This design was run with modified .lib files in place of the original ASAP7 PDK's. Gate delays, capacitances and power were changed (see the excerpt below), so these are not the results of the original ASAP7. The PDK's .lef, .gds and wire RC files are unchanged.

File: src/rtl/lifo_stack_pkg.sv
// Shared types for the parametrised LIFO stack: operation encoding and
// the width helper used to size the occupancy count.
package lifo_stack_pkg;

  typedef enum logic [2:0] {
    OP_NONE,
    OP_PUSH,
    OP_POP,
    OP_REPLACE,
    OP_CLEAR
  } op_e;

  // Bits needed to hold every value 0..depth inclusive.
  function automatic int count_width(input int depth);
    return $clog2(depth + 1);
  endfunction

endpackage

File: src/rtl/lifo_stack_mem.sv
// Register-array storage for the stack: one synchronous write port and one
// asynchronous read port. Contents are deliberately left unreset.
module lifo_stack_mem #(
  parameter int WIDTH = 8,
  parameter int DEPTH = 16,
  parameter int AW    = $clog2(DEPTH)
) (
  input  logic             clk,
  input  logic             we,
  input  logic [AW-1:0]    waddr,
  input  logic [WIDTH-1:0] wdata,
  input  logic [AW-1:0]    raddr,
  output logic [WIDTH-1:0] rdata
);

  logic [WIDTH-1:0] mem_q [DEPTH];

  always_ff @(posedge clk) begin
    if (we) begin
      mem_q[waddr] <= wdata;
    end
  end

  assign rdata = mem_q[raddr];

endmodule

File: src/rtl/lifo_stack.sv
// Parametrised LIFO stack with peek output, same-cycle replace of the top,
// sticky overflow/underflow flags, occupancy count and synchronous clear.
module lifo_stack
  import lifo_stack_pkg::*;
#(
  parameter  int WIDTH    = 8,
  parameter  int DEPTH    = 16,
  parameter  int AF_LEVEL = DEPTH - 2,
  localparam int CW       = count_width(DEPTH)
) (
  input  logic             Clk,
  input  logic             Rst,
  input  logic             push,
  input  logic             pop,
  input  logic             clear,
  input  logic [WIDTH-1:0] data_i,
  output logic [WIDTH-1:0] data_o,
  output logic             empty,
  output logic             full,
  output logic             almost_full,
  output logic [CW-1:0]    count,
  output logic             overflow,
  output logic             underflow
);

  localparam int AW = $clog2(DEPTH);

  op_e              op;
  logic [CW-1:0]    count_q, count_d;
  logic             overflow_q, overflow_d;
  logic             underflow_q, underflow_d;
  logic             we;
  logic [AW-1:0]    waddr;
  logic [AW-1:0]    top_addr;
  logic [WIDTH-1:0] rdata;
  logic             is_empty;
  logic             is_full;

  assign is_empty = (count_q == '0);
  assign is_full  = (count_q == CW'(DEPTH));
  assign top_addr = AW'(count_q - CW'(1));

  // A push+pop on an empty stack has no top to replace, so it decays to a push.
  always_comb begin
    op = OP_NONE;
    if (clear) begin
      op = OP_CLEAR;
    end else if (push && pop && !is_empty) begin
      op = OP_REPLACE;
    end else if (push) begin
      op = OP_PUSH;
    end else if (pop) begin
      op = OP_POP;
    end
  end

  always_comb begin
    count_d     = count_q;
    overflow_d  = overflow_q;
    underflow_d = underflow_q;
    we          = 1'b0;
    waddr       = AW'(count_q);
    case (op)
      OP_CLEAR: begin
        count_d     = '0;
        overflow_d  = 1'b0;
        underflow_d = 1'b0;
      end
      OP_REPLACE: begin
        we    = 1'b1;
        waddr = top_addr;
      end
      OP_PUSH: begin
        if (is_full) begin
          overflow_d = 1'b1;
        end else begin
          we      = 1'b1;
          count_d = count_q + CW'(1);
        end
      end
      OP_POP: begin
        if (is_empty) begin
          underflow_d = 1'b1;
        end else begin
          count_d = count_q - CW'(1);
        end
      end
      default: ;
    endcase
  end

  always_ff @(posedge Clk or negedge Rst) begin
    if (!Rst) begin
      count_q     <= '0;
      overflow_q  <= 1'b0;
      underflow_q <= 1'b0;
    end else begin
      count_q     <= count_d;
      overflow_q  <= overflow_d;
      underflow_q <= underflow_d;
    end
  end

  lifo_stack_mem #(
    .WIDTH (WIDTH),
    .DEPTH (DEPTH),
    .AW    (AW)
  ) u_mem (
    .clk   (Clk),
    .we    (we),
    .waddr (waddr),
    .wdata (data_i),
    .raddr (top_addr),
    .rdata (rdata)
  );

  // Outputs depend only on registered state; the read port is masked when empty.
  assign data_o      = is_empty ? '0 : rdata;
  assign empty       = is_empty;
  assign full        = is_full;
  assign almost_full = (count_q >= CW'(AF_LEVEL));
  assign count       = count_q;
  assign overflow    = overflow_q;
  assign underflow   = underflow_q;

endmodule

File: config.mk
export PLATFORM = asap7
export DESIGN_NAME = lifo_stack
export DESIGN_NICKNAME = d
export VERILOG_FILES = /design/src/rtl/lifo_stack_pkg.sv /design/src/rtl/lifo_stack_mem.sv /design/src/rtl/lifo_stack.sv
export SDC_FILE = /design/constraint.sdc
export NUM_CORES = 1
export LEC_CHECK = 0
export ABC_AREA = 1
export ABC_CLOCK_PERIOD_IN_PS = 670
export BUFFER_PORTS_ARGS = -buffer_cell BUFx2_ASAP7_75t_R
export CORE_UTILIZATION = 55
export CORNER = WC
export CTS_CLUSTER_SIZE = 30
export DETAILED_ROUTE_END_ITERATION = 12
export PLACE_DENSITY = 0.74
export SLEW_MARGIN = 20
export SYNTH_ARGS = -nofsm -noshare
export SYNTH_HDL_FRONTEND = slang
export SYNTH_SLANG_ARGS = --single-unit
export WC_NLDM_LIB_FILES = /design/modified/asap7sc7p5t_AO_RVT_SS_nldm_211120.lib /design/modified/asap7sc7p5t_INVBUF_RVT_SS_nldm_220122.lib /design/modified/asap7sc7p5t_OA_RVT_SS_nldm_211120.lib /design/modified/asap7sc7p5t_SIMPLE_RVT_SS_nldm_211120.lib /design/modified/asap7sc7p5t_SEQ_RVT_SS_nldm_220123.lib
File: constraint.sdc
# times in ps, capacitances in fF
create_clock -name Clk -period 670 [get_ports Clk]
set_clock_uncertainty 20 [all_clocks]
set_input_delay 0 -clock Clk [delete_from_list [all_inputs] [get_ports Clk]]
set_output_delay 0 -clock Clk [all_outputs]
set_load 2 [all_outputs]
File: asap7_excerpts/config.mk
# Some lines of asap7/config.mk
# A value set with ?= is a default, which the design's own settings replace.
export DONT_USE_CELLS          = *x1p*_ASAP7* *xp*_ASAP7*
export DONT_USE_CELLS          += SDF* ICG*
export MIN_ROUTING_LAYER       ?= M2
export MIN_CLK_ROUTING_LAYER   ?= M4
export MAX_ROUTING_LAYER       ?= M7
File: asap7_excerpts/tech.lef
# Some lines of asap7/lef/asap7_tech_1x_201209.lef
LAYER M1
  TYPE ROUTING ;
  DIRECTION VERTICAL ;
  PITCH 0.036 ;
  WIDTH 0.018 ;
END M1
LAYER M2
  TYPE ROUTING ;
  DIRECTION HORIZONTAL ;
  WIDTH 0.018 ;
  PITCH 0.045 0.036 ;
END M2
LAYER M3
  TYPE ROUTING ;
  DIRECTION VERTICAL ;
  PITCH 0.036 ;
  WIDTH 0.018 ;
END M3
LAYER M4
  TYPE ROUTING ;
  DIRECTION HORIZONTAL ;
  PITCH 0.048 ;
  WIDTH 0.024 ;
END M4
LAYER M5
  TYPE ROUTING ;
  DIRECTION VERTICAL ;
  PITCH 0.048 ;
  WIDTH 0.024 ;
END M5
LAYER M6
  TYPE ROUTING ;
  DIRECTION HORIZONTAL ;
  PITCH 0.064 ;
  WIDTH 0.032 ;
END M6
LAYER M7
  TYPE ROUTING ;
  DIRECTION VERTICAL ;
  PITCH 0.064 ;
  WIDTH 0.032 ;
  TYPE ROUTING ;
  DIRECTION VERTICAL ;
END M7
# Some lines of asap7/lef/asap7sc7p5t_28_R_1x_220121a.lef
SITE asap7sc7p5t
  CLASS CORE ;
  SIZE 0.054 BY 0.270 ;
END asap7sc7p5t
File: asap7_excerpts/setRC.tcl
# Some lines of asap7/setRC.tcl
# Resistance in kohm and capacitance in fF, per um of wire. Final timing uses extracted values instead.
set_layer_rc -layer M2 -resistance 4.62311E-02 -capacitance 1.84542E-01
set_layer_rc -layer M3 -resistance 3.63251E-02 -capacitance 1.53955E-01
set_layer_rc -layer M4 -resistance 2.03083E-02 -capacitance 1.89434E-01
set_layer_rc -layer M5 -resistance 1.93005E-02 -capacitance 1.71593E-01
set_layer_rc -layer M6 -resistance 1.18619E-02 -capacitance 1.76146E-01
set_layer_rc -layer M7 -resistance 1.25311E-02 -capacitance 1.47030E-01
set_wire_rc -signal -resistance 3.23151E-02 -capacitance 1.73323E-01
set_wire_rc -clock -resistance 5.13971E-02 -capacitance 1.44549E-01
File: asap7_excerpts/modified/cells.lib
/* Modified .lib (not the original ASAP7 values) */
/* An excerpt, not the whole library; the values are the modified ones that the flow read. Cells:
   for some kinds of gate, the type with the most total area after synthesis of run 1. Some cells of
   the worst setup path after layout of run 1 are included. Some of that path's arcs have their
   delay table, with only the index points near the path's slews and loads. Further tables are
   examples, with their first few index points only. All files have the units and conditions of the
   first. Other cells, attributes and tables are omitted. */
/* /design/modified/asap7sc7p5t_AO_RVT_SS_nldm_211120.lib (modified) */
library (asap7sc7p5t_AO_RVT_SS_nldm_211120) {
  delay_model : table_lookup;
  capacitive_load_unit (1,ff);
  leakage_power_unit : "1pW";
  time_unit : "1ps";
  voltage_unit : "1V";
  nom_voltage : 0.63;
  lu_table_template (delay_template_7x7_x1) {
    variable_1 : input_net_transition;
    variable_2 : total_output_net_capacitance;
  }
  cell (AO21x1_ASAP7_75t_R) {
    area : 0.08748;
    leakage_power () {
      value : 2217.84;
    }
    pin (Y) {
      direction : output;
      function : "(A1 * A2) + (B)";
      timing () {
        related_pin : "A1";
        timing_sense : positive_unate;
        timing_type : combinational;
        cell_rise (delay_template_7x7_x1) {
          index_1 ("5, 10");
          index_2 ("0.72, 1.44");
          values ( \
            "13.0011, 15.7677", \
            "13.6664, 16.4346" \
          );
        }
      }
    }
    pin (A1) {
      direction : input;
      capacitance : 0.699728;
    }
    pin (A2) {
      direction : input;
      capacitance : 0.718423;
    }
    pin (B) {
      direction : input;
      capacitance : 0.719632;
    }
  }
}
/* /design/modified/asap7sc7p5t_INVBUF_RVT_SS_nldm_220122.lib (modified) */
library (asap7sc7p5t_INVBUF_RVT_SS_nldm_211120) {
  lu_table_template (delay_template_7x7_x1) {
    variable_1 : input_net_transition;
    variable_2 : total_output_net_capacitance;
  }
  cell (BUFx2_ASAP7_75t_R) {
    area : 0.0729;
    leakage_power () {
      value : 2885.43;
    }
    pin (Y) {
      direction : output;
      function : "A";
    }
    pin (A) {
      direction : input;
      capacitance : 0.67871;
    }
  }
  cell (BUFx3_ASAP7_75t_R) {
    area : 0.08748;
    pin (Y) {
      direction : output;
      function : "A";
      timing () {
        related_pin : "A";
        timing_sense : positive_unate;
        timing_type : combinational;
        cell_rise (delay_template_7x7_x1) {
          index_1 ("5, 10, 20");
          index_2 ("46.08, 92.16");
          values ( \
            "73.7013, 134.778", \
            "74.8073, 135.887", \
            "77.1181, 138.201" \
          );
        }
      }
    }
    pin (A) {
      direction : input;
      capacitance : 0.787527;
    }
  }
  cell (INVx1_ASAP7_75t_R) {
    area : 0.04374;
    leakage_power () {
      value : 1244.6;
    }
    pin (Y) {
      direction : output;
      function : "!A";
    }
    pin (A) {
      direction : input;
      capacitance : 0.64243;
    }
  }
  cell (INVx2_ASAP7_75t_R) {
    area : 0.05832;
    pin (Y) {
      direction : output;
      function : "!A";
      timing () {
        related_pin : "A";
        timing_sense : negative_unate;
        timing_type : combinational;
        cell_fall (delay_template_7x7_x1) {
          index_1 ("80, 160");
          index_2 ("11.52, 23.04, 46.08");
          values ( \
            "55.3662, 80.9118, 130.974", \
            "76.575, 108.641, 159.988" \
          );
        }
      }
    }
    pin (A) {
      direction : input;
      capacitance : 1.23139;
    }
  }
}
/* /design/modified/asap7sc7p5t_OA_RVT_SS_nldm_211120.lib (modified) */
library (asap7sc7p5t_OA_RVT_SS_nldm_211120) {
  lu_table_template (delay_template_7x7_x1) {
    variable_1 : input_net_transition;
    variable_2 : total_output_net_capacitance;
  }
  power_lut_template (power_template_7x7_x1) {
    variable_1 : input_transition_time;
    variable_2 : total_output_net_capacitance;
  }
  cell (OAI21x1_ASAP7_75t_R) {
    area : 0.11664;
    leakage_power () {
      value : 3398.39;
    }
    pin (Y) {
      direction : output;
      function : "(!A1 * !A2) + (!B)";
      timing () {
        related_pin : "A1";
        timing_sense : negative_unate;
        timing_type : combinational;
        cell_rise (delay_template_7x7_x1) {
          index_1 ("5, 10");
          index_2 ("0.72, 1.44");
          values ( \
            "12.6942, 16.6222", \
            "13.8792, 17.7886" \
          );
        }
      }
      internal_power () {
        related_pin : "B";
        when : "(!A1 * A2)";
        rise_power (power_template_7x7_x1) {
          index_1 ("5, 10, 20");
          index_2 ("0.72, 1.44");
          values ( \
            "0.239488, 0.242484", \
            "0.235231, 0.238221", \
            "0.22949, 0.233518" \
          );
        }
      }
    }
    pin (A1) {
      direction : input;
      capacitance : 1.15163;
    }
    pin (A2) {
      direction : input;
      capacitance : 0.979291;
    }
    pin (B) {
      direction : input;
      capacitance : 1.30767;
    }
  }
}
/* /design/modified/asap7sc7p5t_SIMPLE_RVT_SS_nldm_211120.lib (modified) */
library (asap7sc7p5t_SIMPLE_RVT_SS_nldm_211120) {
  lu_table_template (delay_template_7x7_x1) {
    variable_1 : input_net_transition;
    variable_2 : total_output_net_capacitance;
  }
  power_lut_template (power_template_7x7_x1) {
    variable_1 : input_transition_time;
    variable_2 : total_output_net_capacitance;
  }
  cell (AND2x2_ASAP7_75t_R) {
    area : 0.08748;
    leakage_power () {
      value : 3410.27;
    }
    pin (Y) {
      direction : output;
      function : "(A * B)";
      timing () {
        related_pin : "A";
        timing_sense : positive_unate;
        timing_type : combinational;
        cell_rise (delay_template_7x7_x1) {
          index_1 ("5, 10, 20");
          index_2 ("1.44, 2.88, 5.76");
          values ( \
            "25.4984, 30.6112, 39.6162", \
            "26.7834, 31.8936, 40.9049", \
            "29.1439, 34.2382, 43.2467" \
          );
        }
      }
    }
    pin (A) {
      direction : input;
      capacitance : 0.55042;
    }
    pin (B) {
      direction : input;
      capacitance : 0.603177;
    }
  }
  cell (NAND3x1_ASAP7_75t_R) {
    area : 0.16038;
    leakage_power () {
      value : 1375.06;
    }
    pin (Y) {
      direction : output;
      function : "(!A) + (!B) + (!C)";
      timing () {
        related_pin : "B";
        timing_sense : negative_unate;
        timing_type : combinational;
        cell_rise (delay_template_7x7_x1) {
          index_1 ("20, 40, 80");
          index_2 ("0.72, 1.44");
          values ( \
            "12.5452, 15.2275", \
            "16.4392, 19.2713", \
            "22.233, 26.0092" \
          );
        }
      }
      internal_power () {
        related_pin : "C";
        rise_power (power_template_7x7_x1) {
          index_1 ("5, 10");
          index_2 ("0.72, 1.44, 2.88");
          values ( \
            "0.359167, 0.359505, 0.359773", \
            "0.355941, 0.356223, 0.356899" \
          );
        }
      }
    }
    pin (A) {
      direction : input;
      capacitance : 1.21735;
    }
    pin (B) {
      direction : input;
      capacitance : 1.18282;
    }
    pin (C) {
      direction : input;
      capacitance : 1.13047;
    }
  }
  cell (NOR2x1_ASAP7_75t_R) {
    area : 0.08748;
    leakage_power () {
      value : 1663.61;
    }
    pin (Y) {
      direction : output;
      function : "(!A * !B)";
      timing () {
        related_pin : "A";
        timing_sense : negative_unate;
        timing_type : combinational;
        cell_rise (delay_template_7x7_x1) {
          index_1 ("10, 20");
          index_2 ("0.72, 1.44");
          values ( \
            "9.19031, 11.9542", \
            "10.8573, 13.6419" \
          );
        }
      }
    }
    pin (A) {
      direction : input;
      capacitance : 1.3727;
    }
    pin (B) {
      direction : input;
      capacitance : 1.39525;
    }
  }
  cell (OR3x1_ASAP7_75t_R) {
    area : 0.08748;
    leakage_power () {
      value : 1538.23;
    }
    pin (Y) {
      direction : output;
      function : "(A) + (B) + (C)";
      timing () {
        related_pin : "A";
        timing_sense : positive_unate;
        timing_type : combinational;
        cell_rise (delay_template_7x7_x1) {
          index_1 ("5, 10");
          index_2 ("0.72, 1.44, 2.88");
          values ( \
            "10.7804, 13.5115, 18.7448", \
            "11.7578, 14.5023, 19.7602" \
          );
        }
      }
    }
    pin (A) {
      direction : input;
      capacitance : 0.626064;
    }
    pin (B) {
      direction : input;
      capacitance : 0.582429;
    }
    pin (C) {
      direction : input;
      capacitance : 0.583023;
    }
  }
  cell (TIEHIx1_ASAP7_75t_R) {
    area : 0.04374;
    leakage_power () {
      value : 2.39246;
    }
    pin (H) {
      direction : output;
      function : "1";
    }
  }
  cell (XOR2x2_ASAP7_75t_R) {
    area : 0.16038;
    leakage_power () {
      value : 5562.69;
    }
    pin (Y) {
      direction : output;
      function : "(A * !B) + (!A * B)";
      timing () {
        related_pin : "A";
        timing_sense : positive_unate;
        timing_type : combinational;
        when : "!B";
        cell_rise (delay_template_7x7_x1) {
          index_1 ("5, 10");
          index_2 ("1.44, 2.88");
          values ( \
            "16.1983, 19.1923", \
            "16.9125, 19.9002" \
          );
        }
      }
    }
    pin (A) {
      direction : input;
      capacitance : 0.838782;
    }
    pin (B) {
      direction : input;
      capacitance : 0.892144;
    }
  }
}
/* /design/modified/asap7sc7p5t_SEQ_RVT_SS_nldm_220123.lib (modified) */
library (asap7sc7p5t_SEQ_RVT_SS_nldm_220123) {
  lu_table_template (delay_template_7x7) {
    variable_1 : input_net_transition;
    variable_2 : total_output_net_capacitance;
  }
  power_lut_template (passive_power_template_7x1) {
    variable_1 : input_transition_time;
  }
  cell (DFFASRHQNx1_ASAP7_75t_R) {
    area : 0.37908;
    pin (QN) {
      direction : output;
      function : "IQN";
      timing () {
        related_pin : "CLK";
        timing_sense : non_unate;
        timing_type : rising_edge;
        cell_fall (delay_template_7x7) {
          index_1 ("5, 10, 20");
          index_2 ("1.44, 2.88, 5.76");
          values ( \
            "69.9648, 81.0373, 97.0663", \
            "71.4102, 82.485, 98.5031", \
            "74.2792, 85.3577, 101.383" \
          );
        }
      }
    }
    pin (CLK) {
      direction : input;
      capacitance : 0.598895;
    }
    pin (D) {
      direction : input;
      capacitance : 0.728379;
    }
    pin (RESETN) {
      direction : input;
      capacitance : 0.971554;
    }
    pin (SETN) {
      direction : input;
      capacitance : 1.41645;
    }
    ff (IQN,IQNN) {
      clear : "!SETN";
      clocked_on : "CLK";
      next_state : "!D";
      preset : "!RESETN";
    }
  }
  cell (DFFHQNx1_ASAP7_75t_R) {
    area : 0.2916;
    leakage_power () {
      value : 5603.87;
    }
    pin (QN) {
      direction : output;
      function : "IQN";
    }
    pin (CLK) {
      direction : input;
      capacitance : 0.61636;
      internal_power () {
        when : "(!D * !QN)";
        fall_power (passive_power_template_7x1) {
          index_1 ("5, 10");
          values ( \
            "0.528023, 0.525563" \
          );
        }
      }
    }
    pin (D) {
      direction : input;
      capacitance : 0.724122;
    }
    ff (IQN,IQNN) {
      clocked_on : "CLK";
      next_state : "!D";
    }
  }
}
# results with the modified .lib
# Word level (Yosys, flattened, before mapping)
# Memory sizes are Yosys's and may differ from the RTL's.
# Index checks and enable logic that the tools add are counted.
# word_totals
ff_bits	7
ram_bits	128
in_bits	13
output_inout_bits	18
elab_cells	43
mem_count	1
# classes
add_sub_neg	2
magnitude_cmp	1
eq_ne	9
muxes	17
n_reduce_logical	10
# memory_table
memory	depth	width	rd	rd_ports_with_merged_regs	write_ports	line_no	source
u_mem.mem_q	16	8	1	0	1	lifo_stack_mem.sv:16	logic [WIDTH-1:0] mem_q [DEPTH];
# op_table
operator	count
$pmux W5 S3	1
$mux W5	2
$mux W8	1
$ne A2 B2 Y1 const B	4
$eq A3 B2 Y1 const B	2
$mux W2	3
$pmux W1 S2	3
$add A5 B1 Y5 const B	1
$eq A5 B5 Y1 const B	1
$ge A5 B4 Y1 const B	1
$logic_not A5 Y1	1
$mux W1	5
$sub A5 B1 Y5 const B	1
$mux W4	1
$reduce_and A2 Y1	2
$reduce_bool A2 Y1	2
$eq A3 B1 Y1 const B	1
$eq A3 B3 Y1 const B	1
$mux W3	1
$reduce_and A3 Y1	1
$reduce_bool A3 Y1	1
$logic_and A1 B1 Y1	2
$logic_not A1 Y1	1

# Longest topological paths before layout
# Gate-level depths: netlist of run 1.
# depth
ltp_word	9
ltp_mapped	13

# Cells and area by module
# From an unflattened synthesis of run 1, not the netlist that was laid out.
# hier_totals
hier_cells	982
area_unflattened_um2	123.216
# modules_own_cells
module	n_inst	cells_each	area_each_um2	seq_area_each_um2
lifo_stack_mem	1	883	111.333	37.325
lifo_stack	1	99	11.883	2.654

# Worst setup path before layout of run 1
# OpenSTA, ideal clock, no wires.
# synth_path
path_kind	flip-flop to flip-flop
start	reg count_q[1] (netlist: count[1])
end	mem u_mem.mem_q[11][2]
setup_ps	21.7
arrival_time_ps	344.0
slack_ps	284.3
path_stages_with_launch	11
path_buffers	1
synth_period_minus_slack_ps	385.7
path_cell_list	DFFASRHQNx1 -> NAND2x2 -> NOR2x2 -> AOI21x1 -> NAND2x2 -> XOR2x2 -> NAND2x1 -> NOR2x1 -> BUFx6f -> NAND3x1 -> NAND2x1
# synth_via
elab_chain_len	9
word_cells_on_any_way	14
cone_classes	1 x add/sub; 3 x eq/ne; 7 x mux; 3 x reduce/logical
# synth_rtl
item	line_no	source
start, declared	lifo_stack.sv:29	logic [CW-1:0] count_q, count_d;
start signal, assigned	lifo_stack.sv:98	count_q <= count_d;
$logic_not A5 Y1	lifo_stack.sv:39	assign is_empty = (count_q == '0);
$logic_not A1 Y1	lifo_stack.sv:48	end else if (push && pop && !is_empty) begin
$logic_and A1 B1 Y1	lifo_stack.sv:48	
$mux W2	lifo_stack.sv:48	
$mux W3	lifo_stack.sv:46	if (clear) begin
$eq A3 B1 Y1 / $eq A3 B2 Y1 (equally long branches)	lifo_stack.sv:63	case (op)
$pmux W1 S2	lifo_stack.sv:63	
$mux W1	lifo_stack_mem.sv:19	if (we) begin
$mux W1 (implied by the code)	lifo_stack_mem.sv:20	mem_q[waddr] <= wdata;
end, declared	lifo_stack_mem.sv:16	
# Parallel ways exist; a longest one is shown, timed or not.

# Worst setup path after layout of run 1
# layout_path
start	reg count_q[0] (netlist: count[0])
end	mem u_mem.mem_q[5][6]
# Same word-level chain as after synthesis.

# Use of the excerpt's cells after synthesis of run 1
# synth_cell_usage
lib_cell	count	total_area_um2
DFFHQNx1	128	37.325
NAND3x1	138	22.132
OAI21x1	69	8.048
AO21x1	62	5.424
INVx1	115	5.030
BUFx2	48	3.499
DFFASRHQNx1	7	2.654
NOR2x1	21	1.837
BUFx3	12	1.050
OR3x1	8	0.700
XOR2x2	4	0.642
AND2x2	5	0.437
INVx2	4	0.233
TIEHIx1	1	0.044
types not in the excerpt (16)	344	38.141
all cells	966	127.196

# Cell delays on the worst setup path of the routed design of run 1
# With extracted wires. A load is pins plus wire; the timer also models wire resistance, so a delay can differ from the table's value at that load.
# layout_launch
path_kind	flip-flop to flip-flop
launch_clock_arrival_ps	82.8
# layout_path_arcs
lib_cell	arc	edge_in_out	input_wire_delay_ps	input_slew_ps	fanout	output_load_fF	cell_delay_ps	t_out_ps
DFFASRHQNx1	CLK->QN	rise->fall	0.0	16.2	2	3.05	85.0	167.8
NAND2x2	B->Y	fall->rise	0.5	48.7	14	18.53	43.7	212.0
INVx1	A->Y	rise->fall	5.9	85.9	7	7.66	65.6	283.5
NOR2x1	B->Y	fall->rise	0.7	85.0	11	12.32	65.1	349.2
INVx2	A->Y	rise->fall	0.7	113.5	8	11.77	64.2	414.2
NAND3x1	B->Y	fall->rise	0.5	76.3	1	1.00	23.1	437.8
NAND2x1	A->Y	rise->fall	0.1	25.5	2	2.36	12.9	450.8
NOR2x1	A->Y	fall->rise	0.2	16.2	1	0.88	10.8	461.8
BUFx3	A->Y	rise->rise	0.1	12.8	32	47.42	67.5	529.4
NAND3x1	A->Y	rise->fall	20.6	168.9	1	0.96	16.6	566.5
BUFx2	A->Y	fall->fall	0.1	23.7	1	1.23	20.8	587.4
NAND2x1	A->Y	fall->rise	0.2	8.7	1	0.79	9.2	596.8
BUFx2	A->Y	rise->rise	0.1	11.6	1	0.89	15.4	612.2
# layout_path_end
arrival_time_ps	612.3
required_ps	716.2
slack_ps	103.9

# results with the modified .lib
==> PnR_summary.wiki, run 1 <==
{| class="wikitable"
! Metric !! Value
|-
| Cell type with the highest aggregate area in the netlist || DFFHQNx1_ASAP7_75t_R
|-
| Pleak || 2140 nW
|-
| First-pass GRT wire length || 4.07 mm
|-
| Routability congestion estimate from global placement || 0.583
|-
| Synth Register Bits || 135
|-
| Peak clock frequency supported by timing || 1770 MHz
|-
| Most instantiated library cell after synthesis || NAND2x1_ASAP7_75t_R
|-
| Most used DFF post-synth || DFFHQNx1_ASAP7_75t_R
|-
| Type of origin of the critical path || flip-flop
|-
| Sequential fraction of the synthesis area || 0.314
|-
| Largest fanout on the critical path || 32
|-
| Postcts setup bufs || 0
|-
| Area fraction of the dominant cell type after synthesis || 0.293
|-
| Critical Path RT || 716 ps
|-
| DRT iter0 DRCs || 152
|-
| Horiz. Die Dim || 17.2 um
|-
| Count of unique library cells instantiated by Yosys || 30
|-
| Fraction of layout cells with a size suffix above 1 || 0.231
|-
| Type of the worst setup path || reg -> reg
|-
| Capturing point of the worst reg2reg path || u_mem.mem_q[5][6]
|-
| Number of standard cells in the final layout excluding fillers || 1,157
|-
| Setup-failing EPs final || 0
|-
| Row Count || 56
|-
| Placed cells || 1,051
|-
| Slew of the pin with the lowest slew margin || 214 ps
|-
| Number of antenna-violating nets in the routed design || 0
|-
| Pin count of the biggest net entering global routing || 43
|-
| Post-DR wirelength/cell || 2.24 um
|-
| Post-synth ARST share || 0.0519
|-
| Drt drc || 0
|-
| Power density over cell area || 7460 mW/mm2
|-
| Most area-consuming cells after synthesis || DFFHQNx1_ASAP7_75t_R, NAND3x1_ASAP7_75t_R, NAND2x1_ASAP7_75t_R
|-
| Critical path endpoint category || flip-flop
|-
| Number of diodes || 0
|-
| TritonCTS clock tree || done
|-
| Critical path arrival || 612 ps
|-
| MaxCap Viol Count || 0
|-
| Worst slew margin || 0.330
|-
| Number of standard cells after synthesis || 966
|-
| Clock-pin slew on the worst setup and hold paths || 16 ps
|-
| Warnings from Yosys || 1
|-
| Number of buffers created by CTS || 17
|-
| Via count of the first global-routing pass || 7,588
|-
| Netlist area before placement || 127 um2
|-
| Setup slack of the worst register-to-register path || 104 ps
|-
| Relative area change from synthesis to final layout || 7.98%
|-
| Final period util || 0.845
|-
| Accumulated negative setup slack || 0 ps
|-
| Reg2reg start || count[0]
|-
| Routed wire length || 2.59 mm
|-
| Startpoint of the worst hold path || data_i[4]
|-
| Kind of path behind the tightest hold check || in -> reg
|-
| Number of buffers between clock root and the deepest sink || 2
|-
| Number of cell instances on the worst register-to-register path || 12
|-
| Setup repair after global routing missed its margin || no
|-
| GR Util All Layers || 0.108
|-
| Worst-case hold slack || 1.42 ps
|-
| Maximum VDD drop || 2.89 mV
|-
| Total via count in the routed design || 8,466
|-
| Ports || 31
|-
| Fin. max-slew vios || 0
|-
| Die footprint || 296 um2
|-
| Cells on Worst Hold Path || 6
|-
| Final WS setup || 104 ps
|-
| Clock network latency to the later pin of the worst-skew pair || 83 ps
|-
| Minimum period implied by the final worst setup slack || 566 ps
|-
| Mean instance size in the synthesized netlist || 0.132 um2
|-
| Top cell types by occurrence after synthesis || NAND2x1_ASAP7_75t_R, NAND3x1_ASAP7_75t_R, DFFHQNx1_ASAP7_75t_R, INVx1_ASAP7_75t_R, OAI21x1_ASAP7_75t_R
|-
| Initial standard-cell utilization of the core || 0.554
|-
| Setup WS pre-CTS || 133 ps
|-
| Core footprint || 229 um2
|-
| Drt first pass iters || 4
|-
| Clock Tree Root || BUFx4_ASAP7_75t_R
|-
| I/O Buffers || 30
|-
| Vias per inst || 7.32
|-
| # H-tree levels || 4
|-
| Hold Fails Final Rpt || 0
|-
| Detailed placement HPWL || 1.69 mm
|-
| Layout Nets || 1,046
|-
| Remaining Overflow, GRT || 0
|-
| Run status || completed
|-
| Overall die height || 17.2 um
|-
| Number of sinks driven by the clock tree || 135
|-
| Worst Hold Endpoint || u_mem.mem_q[12][4]
|-
| Post-layout util || 0.599
|}
## per-layer routing
layer	wire, um	global-route usage
M3	1290	0.218
M7	0	0
M5	30	0.0196
M2	1010	0.264
M6	0	0
M4	260	0.0236
## logic make-up (layout without fill, tap and decap cells)
| logic type | count (synthesis) | count (layout) | synth area share |
|---|---|---|---|
| other cells | 1 | 7 | 0.000344 |
| xor+xnor | 4 | 4 | 0.00504 |
| compound gates | 225 | 225 | 0.200 |
| simple gates | 397 | 397 | 0.378 |
| flops | 135 | 135 | 0.314 |
| buf+inv | 204 | 277 | 0.103 |
## repair_timing
| item | in CTS | in global routing |
|---|---|---|
| hold endpoints to repair | 142 | 0 |
| hold buffers | 75 | 0 |
| resized for setup | 0 | 0 |
## how the worst max path moves through the flow
stage              from            endpoint  slack [ps]  cells past startpoint
2_1_floorplan  count[1]  u_mem.mem_q[11][2]         284                     10
3_3_place_gp   count[0]   u_mem.mem_q[7][2]         132                     10
6_report       count[0]   u_mem.mem_q[5][6]         104                     12
3_5_place_dp   count[0]   u_mem.mem_q[7][2]         133                     10
5_1_grt        count[2]   u_mem.mem_q[1][7]          93                     14
4_1_cts        count[0]  u_mem.mem_q[13][1]         122                     12
## placed cells by master (no fill, tap or decap), types with 17 or more instances in the layout
cell	instances
OAI21x1_ASAP7_75t_R	69
INVx1_ASAP7_75t_R	113
NAND2x2_ASAP7_75t_R	53
BUFx2_ASAP7_75t_R	115
AO21x1_ASAP7_75t_R	62
AO32x1_ASAP7_75t_R	17
AO22x1_ASAP7_75t_R	30
NAND3x1_ASAP7_75t_R	138
NAND2x1_ASAP7_75t_R	169
DFFHQNx1_ASAP7_75t_R	128
NOR2x1_ASAP7_75t_R	21
## metrics by stage
stage | total power [mW] | cell area (um2)
after floorplan | 0.798 | 127
after global placement | 0.840 | 127
after detailed placement | 0.843 | 127
after CTS | 1.03 | 137
after global routing | 1.06 | 137
final | 1.02 | 137
## flip-flops by register name (all words and copies together) (netlist names)
register	flops
overflow	1
u_mem.mem_q	128
underflow	1
count	5
## where the power goes
part           internal, mW  total, mW  switching (mW)  leakage (nW)
combinational         0.157      0.451           0.292          1330
sequential            0.361      0.395          0.0334           665
clock                0.0761      0.178           0.102           143
total                 0.594       1.02           0.428          2140
## worst max-delay path, stage by stage (launching register included)
cell                     delay [ps]
DFFASRHQNx1_ASAP7_75t_R          85
NAND2x2_ASAP7_75t_R              44
INVx1_ASAP7_75t_R                66
NOR2x1_ASAP7_75t_R               65
INVx2_ASAP7_75t_R                64
NAND3x1_ASAP7_75t_R              23
NAND2x1_ASAP7_75t_R              13
NOR2x1_ASAP7_75t_R               11
BUFx3_ASAP7_75t_R                67
NAND3x1_ASAP7_75t_R              17
BUFx2_ASAP7_75t_R                21
NAND2x1_ASAP7_75t_R               9
BUFx2_ASAP7_75t_R                15
## layout make-up
type / instances / area [um2]
clock buffer: 18 / 3.48
clock inverter: 13 / 1.40
fill: 1152 / 92.1
inverter: 124 / 5.72
multi-input combinational: 626 / 74.1
sequential: 135 / 40.0
tap: 112 / 3.27
tie: 7 / 0.306
timing repair buffer: 122 / 9.08
No activity file was read; power rests on OpenSTA's default activity.
==> inputs of run 2 (changes only) <==
ABC_CLOCK_PERIOD_IN_PS = 490   (was 670)
PLACE_DENSITY = 0.77   (was 0.74)
clock period = 490 ps   (was 670 ps; I/O delays follow)
# results with the modified .lib
==> PnR_summary.wiki, run 2 (same netlist as run 1, synthesis figures left out) <==
{| class="wikitable"
! Metric !! Value
|-
| Total via count in the routed design || 8,580
|-
| Power density over cell area || 10,100 mW/mm2
|-
| Startpoint of the worst hold path || data_i[6]
|-
| Pleak || 2180 nW
|-
| Vias per inst || 7.35
|-
| Most frequent standard cell in the layout excluding fill and tap cells || NAND2x1_ASAP7_75t_R
|-
| Number of antenna-violating nets in the routed design || 0
|-
| Number of cell instances on the worst register-to-register path || 13
|-
| GR Util All Layers || 0.110
|-
| Peak clock frequency supported by timing || 2100 MHz
|-
| Commonest non-fill, non-tap cells in the layout || NAND2x1_ASAP7_75t_R, NAND3x1_ASAP7_75t_R, DFFHQNx1_ASAP7_75t_R
|-
| Postcts setup bufs || 0
|-
| Via count of the first global-routing pass || 7,800
|-
| Cells on Worst Hold Path || 6
|-
| Slowest Stage Delay on Critical Path || 84 ps
|-
| Post-DR wirelength/cell || 2.26 um
|-
| Most used routing layer || M2
|-
| Setup-failing EPs final || 0
|-
| Number of diodes || 0
|-
| Kind of path behind the tightest hold check || in -> reg
|-
| Detailed placement HPWL || 1.73 mm
|-
| TritonCTS clock tree || done
|-
| Maximum VDD drop || 4.04 mV
|-
| Row Count || 56
|-
| Critical Path RT || 470 ps
|-
| Largest fanout on the critical path || 25
|-
| Hold Fails Final Rpt || 0
|-
| M2 Resource Use GR || 0.272
|-
| Type of origin of the critical path || flip-flop
|-
| Largest register FFs || 128
|-
| Setup repair after global routing missed its margin || no
|-
| Accumulated negative setup slack || 0 ps
|-
| Critical Path, Cell by Cell || BUFx3 > NOR2x1 > BUFx2 > INVx1 > OAI21x1 > OA21x2 > NAND2x1 > AOI21x1 > BUFx2
|-
| Clock Tree Root || BUFx4_ASAP7_75t_R
|-
| Ports || 31
|-
| Setup slack of the worst register-to-register path || 24 ps
|-
| Post-layout util || 0.601
|-
| Number of sinks driven by the clock tree || 135
|-
| Die footprint || 296 um2
|-
| Overall die height || 17.2 um
|-
| Global-route track usage on M3 || 0.221
|-
| Relative area change from synthesis to final layout || 8.45%
|-
| Setup WS pre-CTS || 47.4 ps
|-
| Layout Nets || 1,056
|-
| Type of the worst setup path || reg -> out
|-
| DRT iter0 DRCs || 176
|-
| Final WS setup || 14.3 ps
|-
| Standard cell with the maximum stage delay on the critical path || DFFASRHQNx1_ASAP7_75t_R
|-
| Critical path arrival || 456 ps
|-
| Number of standard cells in the final layout excluding fillers || 1,168
|-
| Worst Hold Endpoint || u_mem.mem_q[14][6]
|-
| Clock-pin slew on the worst setup and hold paths || 16 ps
|-
| Reg2reg start || count[0]
|-
| I/O Buffers || 30
|-
| Fin. max-slew vios || 0
|-
| Initial standard-cell utilization of the core || 0.554
|-
| Number of buffers created by CTS || 17
|-
| MaxCap Viol Count || 0
|-
| Placed cells || 1,065
|-
| Capturing point of the worst reg2reg path || u_mem.mem_q[1][5]
|-
| Drt drc || 0
|-
| Drt first pass iters || 4
|-
| Routed wire length || 2.64 mm
|-
| First-pass GRT wire length || 4.14 mm
|-
| Number of buffers between clock root and the deepest sink || 2
|-
| Most flops, register || u_mem.mem_q
|-
| Minimum period implied by the final worst setup slack || 476 ps
|-
| Routability congestion estimate from global placement || 0.594
|-
| Fillers || 1,084
|-
| Global-route track usage on M4 || 0.0220
|-
| Pin count of the biggest net entering global routing || 43
|-
| Critical path endpoint category || output pin
|-
| # H-tree levels || 4
|-
| Remaining Overflow, GRT || 0
|-
| Clock network latency to the later pin of the worst-skew pair || 82 ps
|-
| Fraction of layout cells with a size suffix above 1 || 0.234
|-
| Core footprint || 229 um2
|-
| Horiz. Die Dim || 17.2 um
|-
| Run status || completed
|-
| Final period util || 0.971
|-
| Slew of the pin with the lowest slew margin || 218 ps
|-
| Most used cell along the critical path || BUFx2_ASAP7_75t_R
|-
| Worst slew margin || 0.320
|-
| Worst-case hold slack || 1.91 ps
|}
==> run 2: changes by cell type in the layout (fill, tap and decap cells not counted), sizes merged <==
cell | previous run | this run
BUF | 140 | 149
INV | 136 | 139
CKINVDC | 1 | 0
==> run 2: layout make-up <==
cell class	instances	area, um2	share of cell area
multi-input cells	626	74.1	0.537
flip-flops and latches	135	40.0	0.290
repair buffers	132	10.2	0.0737
inverters	124	5.72	0.0414
clock buffers	17	3.37	0.0244
well taps	112	3.27	0.0237
clock inverters	15	1.04	0.00750
tie cells	7	0.306	0.00222
==> run 2: per-layer routing <==
layer,wire length (um),part of all wire
M4,331,0.13
M2,961,0.36
M6,0,0
M5,33,0.013
M3,1310,0.50
M7,0,0
==> run 2: worst max-delay path by stage <==
stage             start                  to  cells past startpoint
6_report       count[0]           data_o[0]                      9
3_3_place_gp   count[0]   u_mem.mem_q[2][2]                     12
2_1_floorplan  count[1]  u_mem.mem_q[11][2]                     10
4_1_cts        count[0]           data_o[0]                      9
3_5_place_dp   count[0]   u_mem.mem_q[2][2]                     12
5_1_grt        count[0]           data_o[1]                     10
==> run 2: report_power, final <==
part | total (mW) | leakage [nW] | switching, mW | internal, mW
clock network | 0.230 | 132 | 0.131 | 0.0992
logic | 0.625 | 1380 | 0.404 | 0.220
registers | 0.541 | 665 | 0.0459 | 0.494
==> run 2: timing repair <==
action                                  CTS  global route
hold buffers                             71             0
resized for setup                         0             2
endpoints found under the setup margin    0             3
hold endpoints to repair                142             0
==> run 2: per-stage QoR <==
step                      area (um2)  total power, mW
after floorplan                  127             1.09
after global placement           128             1.15
after detailed placement         128             1.16
after CTS                        138             1.40
after global routing             138             1.44
final                            138             1.40
==> run 2: worst max-delay path: cells and delay by family, from the launching register on <==
family	cells	cell delay [ps]
AND/OR/NAND/NOR	2	30
buffers and inverters	4	189
AO/OA/AOI/OAI	3	63
flip-flops	1	84
==> inputs of run 3 (changes only) <==
CORE_ASPECT_RATIO = 1.1   (was default)
# results with the modified .lib
==> PnR_summary.wiki, run 3 (same netlist as run 1, synthesis figures left out) <==
{| class="wikitable"
! Metric !! Value
|-
| Type of origin of the critical path || flip-flop
|-
| Share of power burned in the clock network || 0.171
|-
| Placed cells || 1,068
|-
| Post-DR wirelength/cell || 2.25 um
|-
| Largest fanout on the critical path || 25
|-
| Clock-pin slew on the worst setup and hold paths || 16 ps
|-
| Accumulated negative setup slack || 0 ps
|-
| Type of the worst setup path || reg -> out
|-
| Critical path arrival || 452 ps
|-
| Number of sinks driven by the clock tree || 135
|-
| Total via count in the routed design || 8,625
|-
| Minimum period implied by the final worst setup slack || 472 ps
|-
| Number of standard cells in the final layout excluding fillers || 1,167
|-
| Setup-failing EPs final || 0
|-
| Initial standard-cell utilization of the core || 0.561
|-
| Detailed placement HPWL || 1.65 mm
|-
| Horiz. Die Dim || 16.5 um
|-
| I/O Buffers || 30
|-
| Maximum VDD drop || 4.29 mV
|-
| Most frequent standard cell in the layout excluding fill and tap cells || NAND2x1_ASAP7_75t_R
|-
| Overall die height || 17.9 um
|-
| Relative area change from synthesis to final layout || 8.75%
|-
| Power density over cell area || 10,200 mW/mm2
|-
| Largest register FFs || 128
|-
| Kind of path behind the tightest hold check || in -> reg
|-
| # H-tree levels || 4
|-
| Worst-case hold slack || 0.403 ps
|-
| Critical Path RT || 470 ps
|-
| Cells on Worst Hold Path || 6
|-
| Fraction of power consumed by sequential logic || 0.383
|-
| Vias per inst || 7.39
|-
| Via count of the first global-routing pass || 7,576
|-
| P_int || 0.815 mW
|-
| Most flops, register || u_mem.mem_q
|-
| Pleak || 2190 nW
|-
| Fin. max-slew vios || 0
|-
| Postcts setup bufs || 0
|-
| Drt first pass iters || 6
|-
| Fillers || 1,169
|-
| Drt drc || 0
|-
| Number of antenna-violating nets in the routed design || 0
|-
| MaxCap Viol Count || 0
|-
| Pin count of the biggest net entering global routing || 47
|-
| Routability congestion estimate from global placement || 0.604
|-
| Hold Fails Final Rpt || 0
|-
| Critical path endpoint category || output pin
|-
| Remaining Overflow, GRT || 0
|-
| DRT iter0 DRCs || 192
|-
| Run status || completed
|-
| Core footprint || 227 um2
|-
| Number of buffers between clock root and the deepest sink || 2
|-
| First-pass GRT wire length || 4.06 mm
|-
| Commonest non-fill, non-tap cells in the layout || NAND2x1_ASAP7_75t_R, NAND3x1_ASAP7_75t_R, DFFHQNx1_ASAP7_75t_R
|-
| Clock Tree Root || BUFx4_ASAP7_75t_R
|-
| TritonCTS clock tree || done
|-
| Die footprint || 296 um2
|-
| Slew of the pin with the lowest slew margin || 216 ps
|-
| Ports || 31
|-
| Combinational Power Share || 0.445
|-
| Final period util || 0.963
|-
| Setup repair after global routing missed its margin || no
|-
| Sw Share || 0.418
|-
| Net switching power || 0.588 mW
|-
| Post-layout util || 0.610
|-
| GR Util All Layers || 0.110
|-
| Final WS setup || 18.2 ps
|-
| Routed wire length || 2.63 mm
|-
| Number of diodes || 0
|-
| Worst slew margin || 0.324
|-
| Setup WS pre-CTS || 68.2 ps
|-
| Clock network latency to the later pin of the worst-skew pair || 82 ps
|-
| Layout Nets || 1,051
|-
| Number of buffers created by CTS || 17
|-
| Number of cell instances on the worst register-to-register path || 12
|-
| Row Count || 58
|-
| Fraction of layout cells with a size suffix above 1 || 0.233
|-
| Peak clock frequency supported by timing || 2120 MHz
|}
## run 3: changes by cell type in the layout (fill, tap and decap cells not counted), sizes merged
cell     previous run  this run
INV               139       138
CKINVDC             0         1
BUF               149       144
## run 3: area by class of cell
| class | instances | area [um2] | share of cell area |
|---|---|---|---|
| Clock buffer | 17 | 3.37 | 0.0243 |
| Inverter | 124 | 5.72 | 0.0413 |
| Multi-Input combinational cell | 626 | 74.1 | 0.536 |
| Sequential cell | 135 | 40.0 | 0.289 |
| Timing Repair Buffer | 127 | 9.97 | 0.0721 |
| Clock inverter | 15 | 1.49 | 0.0108 |
| Tie cell | 7 | 0.306 | 0.00221 |
| Tap cell | 116 | 3.38 | 0.0245 |
## run 3: timing repair
item                                    4_1_cts  5_1_grt
hold buffers                                 67        0
resized for setup                             0        2
endpoints found under the setup margin        0        6
endpoints found under the hold margin       142        0
## run 3: per-stage QoR
step	cell area, um2	power (mW)
floorplan	127	1.09
global placement	129	1.15
detailed placement	129	1.16
CTS	138	1.41
global route	138	1.44
finish	138	1.41
## run 3: final timing paths
check	startpoint	end	slack, ps
max	count[0]	data_o[0]	18
min	data_i[0]	u_mem.mem_q[9][0]	0.4
max reg2reg	count[1]	u_mem.mem_q[1][7]	45
min reg2reg	u_mem.mem_q[0][7]	u_mem.mem_q[0][7]	42
max in group asynchronous	Rst	count[1]	420
min in group asynchronous	Rst	count[4]	5
## run 3: per-layer routing
metal | vias to the layer above | global-route usage | wire length [um]
M4 | 43 | 0.0211 | 297
M7 | - | 0 | 0
M2 | 4752 | 0.271 | 973
M6 | 0 | 0 | 0
M5 | 0 | 0.0204 | 41
M3 | 533 | 0.221 | 1310
M1 | 3297 | - | -
## run 3: critical path, cell delays in order, from the launching register on
cell and delay, ps:
DFFASRHQNx1_ASAP7_75t_R 84, BUFx3_ASAP7_75t_R 46, NOR2x1_ASAP7_75t_R 22, BUFx2_ASAP7_75t_R 63
INVx1_ASAP7_75t_R 52, OAI21x1_ASAP7_75t_R 21, OA21x2_ASAP7_75t_R 29, NAND2x1_ASAP7_75t_R 9
AOI21x1_ASAP7_75t_R 12, BUFx2_ASAP7_75t_R 24
## run 3: power groups by stage
| stage | combinational [mW] | sequential [mW] | clock [mW] |
|---|---|---|---|
| final | 0.626 | 0.539 | 0.241 |
| after global routing | 0.652 | 0.543 | 0.250 |
| after CTS | 0.624 | 0.540 | 0.241 |
| after detailed placement | 0.613 | 0.548 | 0 |
| after global placement | 0.608 | 0.547 | 0 |
| after floorplan | 0.547 | 0.543 | 0 |
